`src/rtl/wta_first_spike.sv`:
```
// wta_first_spike: one gamma window of GAMMA steps over a neuron column,
// captures the earliest-firing neuron (lowest index on a tie) and its
// spike time, then holds the result on a valid/ready output until taken.
module wta_first_spike #(
  parameter int NUM_NEURONS = 8,
  parameter int GAMMA       = 16,
  parameter int IBITS       = $clog2(NUM_NEURONS),
  parameter int TBITS       = $clog2(GAMMA + 1)
) (
  input  logic                   clk,
  input  logic                   rst_n,
  input  logic                   start,
  input  logic [NUM_NEURONS-1:0] spikes_in,
  output logic [TBITS-1:0]       time_step,
  output logic                   busy,
  output logic [NUM_NEURONS-1:0] inhibit,
  output logic                   out_valid,
  input  logic                   out_ready,
  output logic [IBITS-1:0]       winner_idx,
  output logic [TBITS-1:0]       winner_time,
  output logic                   no_spike
);

  typedef enum logic [1:0] {IDLE, RUN, DONE} state_t;

  localparam logic [TBITS-1:0] LAST_STEP = TBITS'(GAMMA - 1);
  localparam logic [TBITS-1:0] NO_TIME   = TBITS'(GAMMA);

  state_t           state, state_nxt;
  logic             captured;
  logic [IBITS-1:0] first_idx;
  logic             last_step;

  assign last_step = (time_step == LAST_STEP);

  // Lowest set bit of spikes_in; scanning downward lets the lowest index win.
  always_comb begin
    first_idx = '0;
    for (int i = NUM_NEURONS - 1; i >= 0; i--)
      if (spikes_in[i]) first_idx = IBITS'(i);
  end

  // State register.
  always_ff @(posedge clk or negedge rst_n) begin
    if (!rst_n) state <= IDLE;
    else        state <= state_nxt;
  end

  // Next state: fixed-length window, no early exit; start only counts in IDLE.
  always_comb begin
    state_nxt = state;
    case (state)
      IDLE:    if (start)     state_nxt = RUN;
      RUN:     if (last_step) state_nxt = DONE;
      DONE:    if (out_ready) state_nxt = IDLE;
      default:                state_nxt = IDLE;
    endcase
  end

  // Step counter and first-spike capture. IDLE preloads the "no winner"
  // result so a silent window needs no extra fix-up on the way to DONE.
  always_ff @(posedge clk or negedge rst_n) begin
    if (!rst_n) begin
      time_step   <= '0;
      captured    <= 1'b0;
      winner_idx  <= '0;
      winner_time <= '0;
    end else begin
      case (state)
        IDLE: begin
          time_step   <= '0;
          captured    <= 1'b0;
          winner_idx  <= '0;
          winner_time <= NO_TIME;
        end
        RUN: begin
          time_step <= last_step ? '0 : time_step + TBITS'(1);
          if (!captured && |spikes_in) begin
            captured    <= 1'b1;
            winner_idx  <= first_idx;
            winner_time <= time_step;
          end
        end
        default: ;  // DONE holds the result stable under backpressure
      endcase
    end
  end

  assign busy      = (state != IDLE);
  assign out_valid = (state == DONE);
  assign no_spike  = out_valid & ~captured;

  // Lateral inhibition: every neuron except the winner, only while running.
  for (genvar g = 0; g < NUM_NEURONS; g++) begin : g_inh
    assign inhibit[g] = (state == RUN) && captured && (winner_idx != IBITS'(g));
  end

endmodule

```
`config.mk`:
```
export PLATFORM = asap7
export DESIGN_NAME = wta_first_spike
export DESIGN_NICKNAME = d
export VERILOG_FILES = /design/src/rtl/wta_first_spike.sv
export SDC_FILE = /design/constraint.sdc
export NUM_CORES = 1
export LEC_CHECK = 0
export ABC_AREA = 1
export BUFFER_PORTS_ARGS = -buffer_cell BUFx2_ASAP7_75t_R
export CAP_MARGIN = 20
export CELL_PAD_IN_SITES_DETAIL_PLACEMENT = 0
export CELL_PAD_IN_SITES_GLOBAL_PLACEMENT = 2
export CORE_MARGIN = 1
export CORE_UTILIZATION = 34
export CORNER = WC
export CTS_BUF_LIST = BUFx4_ASAP7_75t_R
export CTS_CLUSTER_DIAMETER = 40
export DETAILED_ROUTE_END_ITERATION = 10
export PLACE_DENSITY_LB_ADDON = 0.3
export SETUP_SLACK_MARGIN = 30.0
export SLEW_MARGIN = 40
export SYNTH_ARGS = -nofsm -noshare
export SYNTH_HDL_FRONTEND = slang
export SYNTH_SLANG_ARGS = --single-unit
```
`constraint.sdc`:
```
# times in ps, capacitances in fF
create_clock -name clk -period 480 [get_ports clk]
set_input_delay 72 -clock clk [delete_from_list [all_inputs] [get_ports clk]]
set_output_delay 72 -clock clk [all_outputs]
set_load 2 [all_outputs]
```
# [Word level (Yosys, flattened, before mapping)]
# Index checks and enable logic that the tools add are counted.
[classes] add_sub_neg=1 n_mul=0 n_div=0 n_lt_le_gt_ge=0 n_eq_ne=14 shifts=0 mux=20 bitwise_logic=2 n_reduce_logical=18
[ops] operator="two-way mux 3 bit" n=9
[ops] operator="case mux 5 bit (2 select lines)" n=2
[ops] operator="inequality test 3 bit, second input constant" n=4
[ops] operator="logical AND 1 bit" n=10
[ops] operator="two-way mux 5 bit" n=2
[ops] operator="OR reduction 8 bit" n=1
[ops] operator="two-way mux 2 bit" n=3
[ops] operator="inequality test 2 bit, second input constant" n=3
[ops] operator="inequality test 3 x 2 -> 1 bit, second input constant" n=2
[ops] operator="case mux 2 bit (3 select lines)" n=1
[ops] operator="case mux 3 bit (2 select lines)" n=1
[ops] operator="adder 5 x 1 -> 5 bit, second input constant" n=1
[ops] operator="== test 5 x 4 -> 1 bit, second input constant" n=1
[ops] operator="nonzero test 2 bit" n=2
[ops] operator="inequality test 3 x 1 -> 1 bit, second input constant" n=1
[ops] operator="AND reduction 3 bit" n=1
[ops] operator="nonzero test 3 bit" n=1
[ops] operator="== test 2 x 1 -> 1 bit, second input constant" n=1
[ops] operator="== test 2 bit, second input constant" n=1
[ops] operator="zero test 2 bit" n=1
[ops] operator="inequality test 2 x 1 -> 1 bit, second input constant" n=1
[ops] operator="case mux 1 bit (2 select lines)" n=1
[ops] operator="AND reduction 2 bit" n=1
[ops] operator="bitwise AND 1 bit" n=1
[ops] operator="other kinds (3)" n=3
[totals] ff_bits=16 latch_bits=0 mem_bits_rw=0 romBits=0 input_bits=12 out_inout_bits=24 word_cells=60 mem_count=0

# [Logic depth before layout (Yosys ltp)]
# Gate-level depths: netlist of run 1.
[depth] ltp_word=10 ltp_mapped=8 depth_no_buf=6

# [Least setup slack after synthesis of run 1]
# No wires, ideal clock.
[synth_timing] kind="flip-flop to flip-flop" from="reg state[1]" to="reg winner_idx[0]" setup_ps=37.1 arrival_time_ps=330.9 t_required_ps=442.9 setup_slack_ps=112.0 path_stages_with_launch=9 n_path_buf=2 period_less_slack_ps=368.0 path_cell_list="DFFASRHQNx1 -> BUFx12f -> INVx8 -> NOR2x2 -> NAND3x2 -> OAI21x1 -> BUFx6f -> AND2x4 -> OAI21x1"
[synth_between] elab_chain_cells=3
[synth_rtl] element="start: declaration" line="29" rtl="state_t state, state_nxt;"
[synth_rtl] element="start signal: assignment" line="46" rtl="else state <= state_nxt;"
[synth_rtl] element="== test 2 x 1 -> 1 bit / zero test 2 bit (equally long branches)" line="69" rtl="case (state)"
[synth_rtl] element="inequality test 2 bit (no line) / nonzero test 2 bit (equally long branches)"
[synth_rtl] element="AND reduction 2 bit (no line)"
[synth_rtl] element="end signal: assignment" line="80" rtl="winner_idx <= first_idx;"
[synth_rtl] element="end: declaration" line="19" rtl="output logic [IBITS-1:0] winner_idx,"
# Several ways; a longest one is shown, not always the timed one.
# A chain may end at the register's enable or synchronous reset.

# [Worst setup path in the final report of run 1]
[layout_timing] from="reg state[0]" to="reg winner_time[1]"
[layout_between] elab_chain_cells=3
[layout_rtl] element="== test 2 x 1 -> 1 bit / zero test 2 bit (equally long branches)" line="69"
[layout_rtl] element="inequality test 2 bit (no line) / nonzero test 2 bit (equally long branches)"
[layout_rtl] element="AND reduction 2 bit (no line)"
[layout_rtl] element="end signal: assignment" line="81" rtl="winner_time <= time_step;"
[layout_rtl] element="end: declaration" line="20" rtl="output logic [TBITS-1:0] winner_time,"
# Several ways; a longest one is shown, not always the timed one.

==> results of run 1 <==
metal layers:
metal	vias up	GRT usage, %	routed length (microns)
M1	484	-	-
M2	624	9.89	118
M3	61	10.2	143
M4	23	2.01	23
M5	0	2.44	18
M6	0	0	0
M7	-	0	0
flip-flops by register name (all words and copies together) (netlist names):
register,flops
time_step,5
winner_idx,3
winner_time,5
state,2
captured,1
synth_stat cells, types with 2 or more instances:
| library cell | n |
|---|---|
| AND2x2 | 2 |
| AND3x1 | 7 |
| AO21x1 | 6 |
| AOI21x1 | 2 |
| BUFx6f | 2 |
| DFFASRHQNx1 | 16 |
| INVx1 | 26 |
| INVx2 | 2 |
| NAND2x1 | 11 |
| NAND3x1 | 8 |
| NOR2x1 | 6 |
| OA21x2 | 10 |
| OAI21x1 | 15 |
| OR3x1 | 3 |
logic make-up (layout without fill, tap and decap cells):
family | count (synthesis) | count (layout)
AND/OR/NAND/NOR | 40 | 40
other | 1 | 16
buffers and inverters | 32 | 73
flip-flops | 16 | 16
AO/OA/AOI/OAI | 34 | 34
through the flow:
step,cell area [sq um],worst slack [ps],instances,utilization [%],hold slack [ps]
floorplan,16.8,112,138,-,43.8
global placement,20.5,63.7,223,44.3,93.8
detailed placement,20.5,55.1,223,44.3,94.3
CTS,21.0,36.8,229,45.4,8.56
global route,21.0,33.6,229,45.4,9.86
finish,21.0,50.0,229,45.4,7.24
layout make-up:
cell class              instances  area [sq um]
fillers                       284          25.3
multi-input cells              74          8.12
flip-flops and latches         16          6.07
repair buffers                 40          2.93
well taps                      50          1.46
inverters                      29          1.40
tie cells                      16         0.700
clock buffers                   3         0.306
clock inverters                 1        0.0583
final timing paths:
check,start,endpoint,depth (start not counted)
max in group asynchronous,rst_n,winner_idx[2]$_DFFE_PN0P_,1
setup reg to reg,state[0]$_DFFE_PN0P_,winner_time[1]$_DFFE_PN0P_,7
setup / recovery,state[0]$_DFFE_PN0P_,winner_time[1]$_DFFE_PN0P_,7
min in group clk,spikes_in[2],winner_idx[0]$_DFFE_PN0P_,4
hold reg to reg,time_step[3]$_DFFE_PN0P_,time_step[3]$_DFFE_PN0P_,1
hold / removal,rst_n,state[1]$_DFFE_PN0P_,1
repair_timing:
action	4_1_cts	5_1_grt
pin swaps	0	0
setup buffers	2	0
endpoints found under the setup margin	9	8
resized for setup	0	1
worst reg2reg max path: stages, from the launching register on:
cell	delay, ps
DFFASRHQNx1	103
BUFx2	50
NOR2x2	45
NAND3x2	23
OAI21x1	80
BUFx2	67
NAND3x1	21
OAI21x1	14
power breakdown:
| group | leakage (uW) | internal, uW | total [uW] | switching, uW |
|---|---|---|---|---|
| Combinational | 0.175 | 50.3 | 128 | 77.2 |
| Sequential | 0.0330 | 41.5 | 49.8 | 8.33 |
| Clock | 0.00566 | 9.25 | 19.6 | 10.3 |
| Total | 0.214 | 101 | 197 | 95.8 |
==> summary.txt, run 1 <==
Status
  – Outcome: completed

Critical path
  – Crit end category: flop
  – Reg2Reg Setup Slack: 50 ps
  – Crit Path Class: flop to flop
  – Worst setup SP type: flop
  – Crit path max-delay family: buffers and inverters
  – CP peak stage delay: 103 ps
  – Crit path cell chain: BUFx2 > NOR2x2 > NAND3x2 > OAI21x1 > BUFx2 > NAND3x1 > OAI21x1
  – Arrival @ worst endpoint: 476 ps
  – Crit path max fanout: 9
  – Highest-delay cell along the critical path: DFFASRHQNx1
  – Worst Path Required: 526 ps
  – Crit path buffers/inverters: 2

Synth
  – Count of state elements after synthesis: 16
  – Mapped Cells: 123
  – Largest family of logic cells by synthesized area: simple AND/OR/NAND/NOR gates
  – Area contributors post-synth: DFFASRHQNx1 38%, OAI21x1 11%, NAND3x1 7.9%
  – Average cell area after synthesis: 0.131 sq um
  – Ys Warns: 1
  – Post-synth cell types: 21
  – Simple-Gate Fraction of Synth Area: 27.2%
  – Cell Area, Synth: around 16 sq um
  – Primary FF master, synth: DFFASRHQNx1
  – Area fraction in compound gates after synthesis: a little under a quarter
  – Asr flop ratio synth: 100%
  – Post-synthesis adder-cell area fraction: 0%
  – Xor/xnor share of the synthesized area: 0%
  – Largest area contributor in the synthesized netlist: DFFASRHQNx1
  – Top cell type's share of synthesized area: 37.5%
  – Sequential area share after synthesis: 37.5%

Drt
  – DR iter-0 viols: 11
  – Drt first pass iters: 2
  – Via count: 1192
  – Final WL: 304 microns
  – ANT nets after route: 0
  – Drc violations: 0
  – Routed len/inst: ~1.3 microns
  – DR vias/cell: around 5.2

Clocking
  – H-tree depth: 1
  – Clock slew at reported path FFs: ~31 ps
  – Cts bufs inserted: 3
  – Clk buf depth: 2
  – CTS tree: done
  – Insertion delay to the later sink of the worst-skew pair: a little over 70 ps
  – CTS Sinks: 16
  – Cts hold-fix bufs: 0
  – CTS root buf: BUFx4

Global route
  – Largest net degree at the start of global routing: 17
  – Grt total ovfl: 0
  – First-pass GRT wire length: 503 microns
  – Vias in the first global route: 1195
  – GRT Total Usage: 5.03%

Floorplan
  – Die Wd: 8.90 microns
  – Rows: 25
  – Initial Util: 34.9%
  – # IOs: 36
  – Die ar.: 79.1 sq um
  – Die height: about 8.9 microns
  – Core Area: approximately 46 sq um

Timing
  – Final setup vio count: 0
  – Final Max Tran Viols: 0
  – Max_slew headroom: roughly 51%
  – Worst Tran Pin Value: 158 ps
  – F_max: 2330 MHz
  – Final Skew: 4.04 ps
  – Final TNS setup: 0 ps
  – RSZ-0062 raised after global routing: no
  – Final period util: 89.6%
  – Clock period minus worst slack: 430 ps
  – Final hold vios: 0

Power and ir drop
  – LEAKAGE: 0.214 uW
  – Pwr dens: about 9400 nW/um^2
  – Final Power: 197 uW
  – Worst vdd ir: 1.69 mV

Hold path
  – Hold WC Path Type: input port to async pin

Placement
  – Number of I/O port buffers: 35
  – DPL Wire Length: 260 microns
  – GPL Wtd Cong: about 0.49

Layout
  – Nets: 192
  – Share of layout cells above drive strength 1: 35.2%
  – P&R area growth vs syn: 30.1%
  – Most common cell after layout, fill and taps aside: BUFx2
  – Commonest cells after routing, fill and taps aside: 39 x BUFx2, 26 x INVx1, 16 x DFFASRHQNx1, 16 x TIEHIx1, 15 x OAI21x1
  – Antenna diode count: 0

Run
  – Max-cap viol count: 0
(Power assumes the default switching activity.)
==> run 2: changes to the inputs <==
--- a/config.mk
+++ b/config.mk
@@ -16,7 +16,7 @@
 export CTS_BUF_LIST = BUFx4_ASAP7_75t_R
 export CTS_CLUSTER_DIAMETER = 40
 export DETAILED_ROUTE_END_ITERATION = 10
-export PLACE_DENSITY_LB_ADDON = 0.3
+export PLACE_DENSITY_LB_ADDON = 0.1
 export SETUP_SLACK_MARGIN = 30.0
 export SLEW_MARGIN = 40
 export SYNTH_ARGS = -nofsm -noshare
==> run 2 against run 1 <==
Against the previous run: register-to-register slack better by 33 ps; wire length up 0.66%; sequential cell count unchanged; clock skew down 0.72 ps; design area about the same; non-clock buffer count unchanged; sequential share of layout area about the same; critical endpoint is now inhibit[7].
==> summary.txt, run 2 (synthesized netlist as in run 1, its figures left out) <==
Drt
  – Drc violations: 0
  – Via count: 1178
  – Final WL: between 300 and 400 microns
  – DR iter-0 viols: 6
  – DR vias/cell: 5.14
  – ANT nets after route: 0
  – Drt first pass iters: 2
  – Routed len/inst: 1.34 microns

Critical path
  – Crit Path Class: flop to output port
  – CP startpoint: state[1]$_DFFE_PN0P_
  – Highest-delay cell along the critical path: DFFASRHQNx1
  – Crit end category: output port
  – Worst Path Required: between 400 and 500 ps
  – CP peak stage delay: 89 ps
  – Most common cell on crit path: BUFx2
  – Crit path max fanout: 9
  – Worst setup SP type: flop
  – Worst R2R Start: state[0]$_DFFE_PN0P_
  – Arrival @ worst endpoint: about 350 ps
  – Crit path cell chain: BUFx2 > AND3x2 > OA21x2 > BUFx2

Power and ir drop
  – LEAKAGE: 0.214 uW
  – Gate power share: between 60 and 70%
  – Clock power share: 10.1%
  – Sw Share: 48.6%
  – Worst vdd ir: around 1.9 mV
  – Sequential Power Share: 25.4%
  – P_int: 100 uW
  – Final Power: 196 uW
  – Pwr dens: 9320 nW/um^2
  – Switching power: between 90 and 100 uW

Layout
  – Filler instances: 286
  – Share of layout cells above drive strength 1: 35.2%
  – Multi-input logic area: around 8.1 sq um
  – Commonest cells after routing, fill and taps aside: 40 x BUFx2, 26 x INVx1, 16 x DFFASRHQNx1, 16 x TIEHIx1, 15 x OAI21x1
  – Sequential cell area: about 6.1 sq um
  – Nets: 192
  – Top Registers: time_step: 5 flops, winner_time: 5 flops, winner_idx: 3 flops
  – Final instance area: 21.0 sq um
  – Antenna diode count: 0
  – Non-Filler Instances: between 200 and 250
  – P&R area growth vs syn: 30.0%
  – Most common cell after layout, fill and taps aside: BUFx2

Timing
  – Final Max Tran Viols: 0
  – RSZ-0062 raised after global routing: no
  – Final Skew: between 3 and 4 ps
  – Worst Tran Pin Value: between 100 and 150 ps
  – Final TNS setup: 0 ps
  – Final hold vios: 0
  – Max_slew headroom: 64.5%
  – F_max: 2340 MHz
  – Minimum hold slack: 6.72 ps
  – Final setup vio count: 0
  – Clock period minus worst slack: 427 ps
  – Final period util: 88.9%

Hold path
  – Hold WC Path Type: input port to async pin

Placement
  – GPL Wtd Cong: about 0.5
  – Placed Area: 20.5 sq um
  – Number of I/O port buffers: 35
  – DPL Wire Length: 257 microns
  – Placed Cells: 223

Floorplan
  – Initial Util: 34.9%
  – Die ar.: a little under 80 sq um
  – # IOs: 36
  – Die Wd: 8.90 microns
  – Core Area: between 40 and 50 sq um
  – Die height: 8.90 microns
  – Rows: 25

Run
  – Max-cap viol count: 0

Clocking
  – Cts bufs inserted: 3
  – Clock slew at reported path FFs: 31 ps
  – Cts hold-fix bufs: 0
  – CTS Sinks: 16
  – Clk buf depth: 2
  – H-tree depth: 1
  – CTS root buf: BUFx4
  – CTS tree: done
  – Insertion delay to the later sink of the worst-skew pair: 72 ps

Global route
  – Vias in the first global route: 1243
  – GRT Total Usage: 5.29%
  – Largest net degree at the start of global routing: 17
  – Grt total ovfl: 0
  – First-pass GRT wire length: around 530 microns

Status
  – Outcome: completed
## run 2: changes by cell type in the layout (fill, tap and decap cells not counted)
cell and delta:
BUFx3 -1, BUFx2 +1
## run 2: routing by layer
metal / track usage, % / up-vias / wire [microns]
M7: 0 / - / 0
M6: 0 / 0 / 0
M5: 2.38 / 0 / 18
M4: 1.80 / 22 / 17
M3: 10.4 / 49 / 139
M2: 11.3 / 623 / 130
M1: - / 484 / -
## run 2: final cells by class
| cell class | instances | area share (%) |
|---|---|---|
| Tap cell | 50 | 6.93 |
| Clock buffer | 3 | 1.46 |
| Inverter | 29 | 6.66 |
| Tie cell | 16 | 3.33 |
| Multi-Input combinational cell | 74 | 38.6 |
| Timing Repair Buffer | 40 | 13.9 |
| Sequential cell | 16 | 28.8 |
| Clock inverter | 1 | 0.277 |
## run 2: worst max-delay path, delay by kind of cell (launching register included)
| family | cells | cell delay (ps) |
|---|---|---|
| simple gates | 1 | 67 |
| compound gates | 1 | 39 |
| buf+inv | 2 | 85 |
| flops | 1 | 89 |
## run 2: power by group through the flow
stage                     logic, uW  clock network, uW  registers, uW
final                           126               19.8           49.9
after global routing            134               20.9           50.7
after CTS                       128               20.0           49.9
after detailed placement        124                  0           52.9
after global placement          123                  0           52.8
after floorplan                 103                  0           50.9
## run 2: worst paths after layout
kind / slack (ps) / cells after the start / to
setup reg to reg: 83 / 7 / winner_time[2]$_DFFE_PN0P_
setup / recovery: 53 / 4 / inhibit[7]
max in group asynchronous: 442 / 1 / winner_idx[2]$_DFFE_PN0P_
hold / removal: 7 / 1 / time_step[1]$_DFFE_PN0P_
hold reg to reg: 98 / 1 / time_step[3]$_DFFE_PN0P_
min in group clk: 41 / 4 / winner_idx[0]$_DFFE_PN0P_
## run 2: stage by stage
stage                     util, %  worst slack, ps
after floorplan                 -              112
after global placement       44.3             75.3
after detailed placement     44.3             72.8
after CTS                    45.4             37.8
after global routing         45.4             39.7
final                        45.4             53.2
## run 2: timing repair
item,4_1_cts,5_1_grt
endpoints found under the setup margin,9,8
cloned,0,0
setup buffers,2,0
gates resized for setup,0,1
==> run 3: changes to the inputs <==
--- a/config.mk
+++ b/config.mk
@@ -16,7 +16,8 @@
 export CTS_BUF_LIST = BUFx4_ASAP7_75t_R
 export CTS_CLUSTER_DIAMETER = 40
 export DETAILED_ROUTE_END_ITERATION = 10
-export PLACE_DENSITY_LB_ADDON = 0.1
+export GPL_TIMING_DRIVEN = 0
+export PLACE_DENSITY = 0.83
 export SETUP_SLACK_MARGIN = 30.0
 export SLEW_MARGIN = 40
 export SYNTH_ARGS = -nofsm -noshare
==> run 3 against run 2 <==
Against the previous run: utilization increased by 0.54 points; global-route usage decreased by 0.23 points; design area up 1.2%; hold slack better by 0.41 ps; highest routed layer unchanged; clock power barely moved; critical endpoint is now inhibit[2]; cell count down 0.44%.
==> summary.txt, run 3 (synthesized netlist as in run 1, its figures left out) <==
Status
  – Outcome: completed

Clocking
  – H-tree depth: 1
  – Cts bufs inserted: 3
  – Insertion delay to the later sink of the worst-skew pair: 72 ps
  – CTS tree: done
  – CTS Sinks: 16
  – Clk buf depth: 2
  – Clock slew at reported path FFs: about 30 ps
  – Post_cts resized: 0
  – CTS root buf: BUFx4

Layout
  – Nets: roughly 190
  – Top Registers: time_step: 5 flops, winner_time: 5 flops, winner_idx: 3 flops
  – Share of layout cells above drive strength 1: roughly 34%
  – Commonest cells after routing, fill and taps aside: 36 x BUFx2, 26 x INVx1, 16 x DFFASRHQNx1, 16 x TIEHIx1, 15 x OAI21x1
  – P&R area growth vs syn: 31.6%
  – Filler instances: 267
  – Multi-input logic area: 8.11 sq um
  – Antenna diode count: 0
  – Most common cell after layout, fill and taps aside: BUFx2
  – Final instance area: 21.3 sq um
  – Sequential cell area: 6.07 sq um
  – Non-Filler Instances: 228

Placement
  – Number of I/O port buffers: 35
  – Placed Cells: 223
  – GPL Wtd Cong: 0.494
  – Placed Area: 20.8 sq um
  – DPL Wire Length: between 200 and 300 microns

Timing
  – Clock period minus worst slack: between 400 and 500 ps
  – Worst Tran Pin Value: 109 ps
  – Final hold vios: 0
  – Final period util: 90.3%
  – Final TNS setup: 0 ps
  – Final Skew: 3.52 ps
  – F_max: 2310 MHz
  – Final Max Tran Viols: 0
  – Final setup vio count: 0
  – RSZ-0062 raised after global routing: no
  – Max_slew headroom: 65.9%

Global route
  – Largest net degree at the start of global routing: 17
  – Vias in the first global route: 1170
  – M4 Resource Use GR: 1.90%
  – Grt total ovfl: 0
  – GRT Total Usage: 5.05%
  – First-pass GRT wire length: around 500 microns
  – M3 Usage GRT: 9.92%
  – Routing usage on M2: between 10% and 20%
  – GR peak layer: M2

Critical path
  – Crit path max fanout: 8
  – Worst setup SP type: flop
  – Crit Path Class: flop to output port
  – CP startpoint: captured$_DFFE_PN0P_
  – Worst Path Required: 408 ps
  – Worst R2R Start: state[1]$_DFFE_PN0P_
  – Crit end category: output port
  – Arrival @ worst endpoint: 361 ps

Drt
  – DR iter-0 viols: 20
  – ANT nets after route: 0
  – Routed len/inst: 1.35 microns
  – Via count: approximately 1.2k
  – Drc violations: 0
  – Final WL: 308 microns
  – Drt first pass iters: 2
  – DR vias/cell: a little over 5

Hold path
  – Hold WC Path Type: input port to async pin

Floorplan
  – Die Wd: 8.90 microns
  – # IOs: 36
  – Core Area: 46.3 sq um
  – Die height: about 8.9 microns
  – Rows: 25
  – Initial Util: between 30% and 40%
  – Die ar.: 79.1 sq um

Run
  – Max-cap viol count: 0

Power and ir drop
  – Pwr dens: between 9000 and 10000 nW/um^2
  – LEAKAGE: 0.221 uW
  – Worst vdd ir: 1.85 mV
==> run 3: changes by cell type in the layout (fill, tap and decap cells not counted) <==
cell and delta:
BUFx2 -4, BUFx6f +2, AND3x1 +1, AND3x2 -1
BUFx12f +1
==> run 3: final cells by class <==
type | instances | share of cell area [%]
multi-input cells | 74 | 38.1
flip-flops and latches | 16 | 28.5
repair buffers | 36 | 12.3
well taps | 50 | 6.85
inverters | 29 | 6.58
tie cells | 16 | 3.29
plain buffers | 3 | 2.60
clock buffers | 3 | 1.44
clock inverters | 1 | 0.274
==> run 3: per-layer routing <==
layer | wire [microns] | part of all wire, % | vias to the layer above
M3 | 141 | 46 | 52
M1 | - | - | 482
M4 | 25 | 8.1 | 21
M2 | 125 | 41 | 629
M7 | 0 | 0 | -
M5 | 16 | 5.2 | 0
M6 | 0 | 0 | 0
==> run 3: timing repair <==
item,CTS,global route
setup buffers,1,0
endpoints found under the setup margin,8,0
hold endpoints to repair,0,0
hold buffers,0,0
==> run 3: worst max-delay path: stages, from the launching register on <==
cell and delay [ps]:
DFFASRHQNx1 101, INVx1 36, AND3x1 74, OA21x2 46
BUFx2 31
==> run 3: path summary, 6_finish.rpt <==
path	cells past startpoint	to	slack [ps]
hold reg to reg	1	time_step[3]$_DFFE_PN0P_	99
min in group clk	4	winner_idx[0]$_DFFE_PN0P_	41
max in group asynchronous	1	winner_time[3]$_DFFE_PN0P_	445
setup / recovery	4	inhibit[2]	47
hold / removal	1	time_step[0]$_DFFE_PN0P_	7
setup reg to reg	8	winner_idx[0]$_DFFE_PN0P_	91
==> run 3: power breakdown <==
part / switching (uW) / internal, uW / leakage, uW
sequential: 8.53 / 41.5 / 0.0330
clock: 10.2 / 9.25 / 0.00566
combinational: 77.7 / 54.8 / 0.183
total: 96.5 / 106 / 0.221
==> run 3: stage by stage <==
step	power, uW	util (%)	hold slack [ps]	worst slack [ps]
after floorplan	154	-	43.8	112
after global placement	183	45.0	93.7	90.5
after detailed placement	184	45.0	94.8	87.5
after CTS	205	46.0	9.12	47.4
after global routing	212	46.0	9.41	34.9
final	202	46.0	7.13	46.7
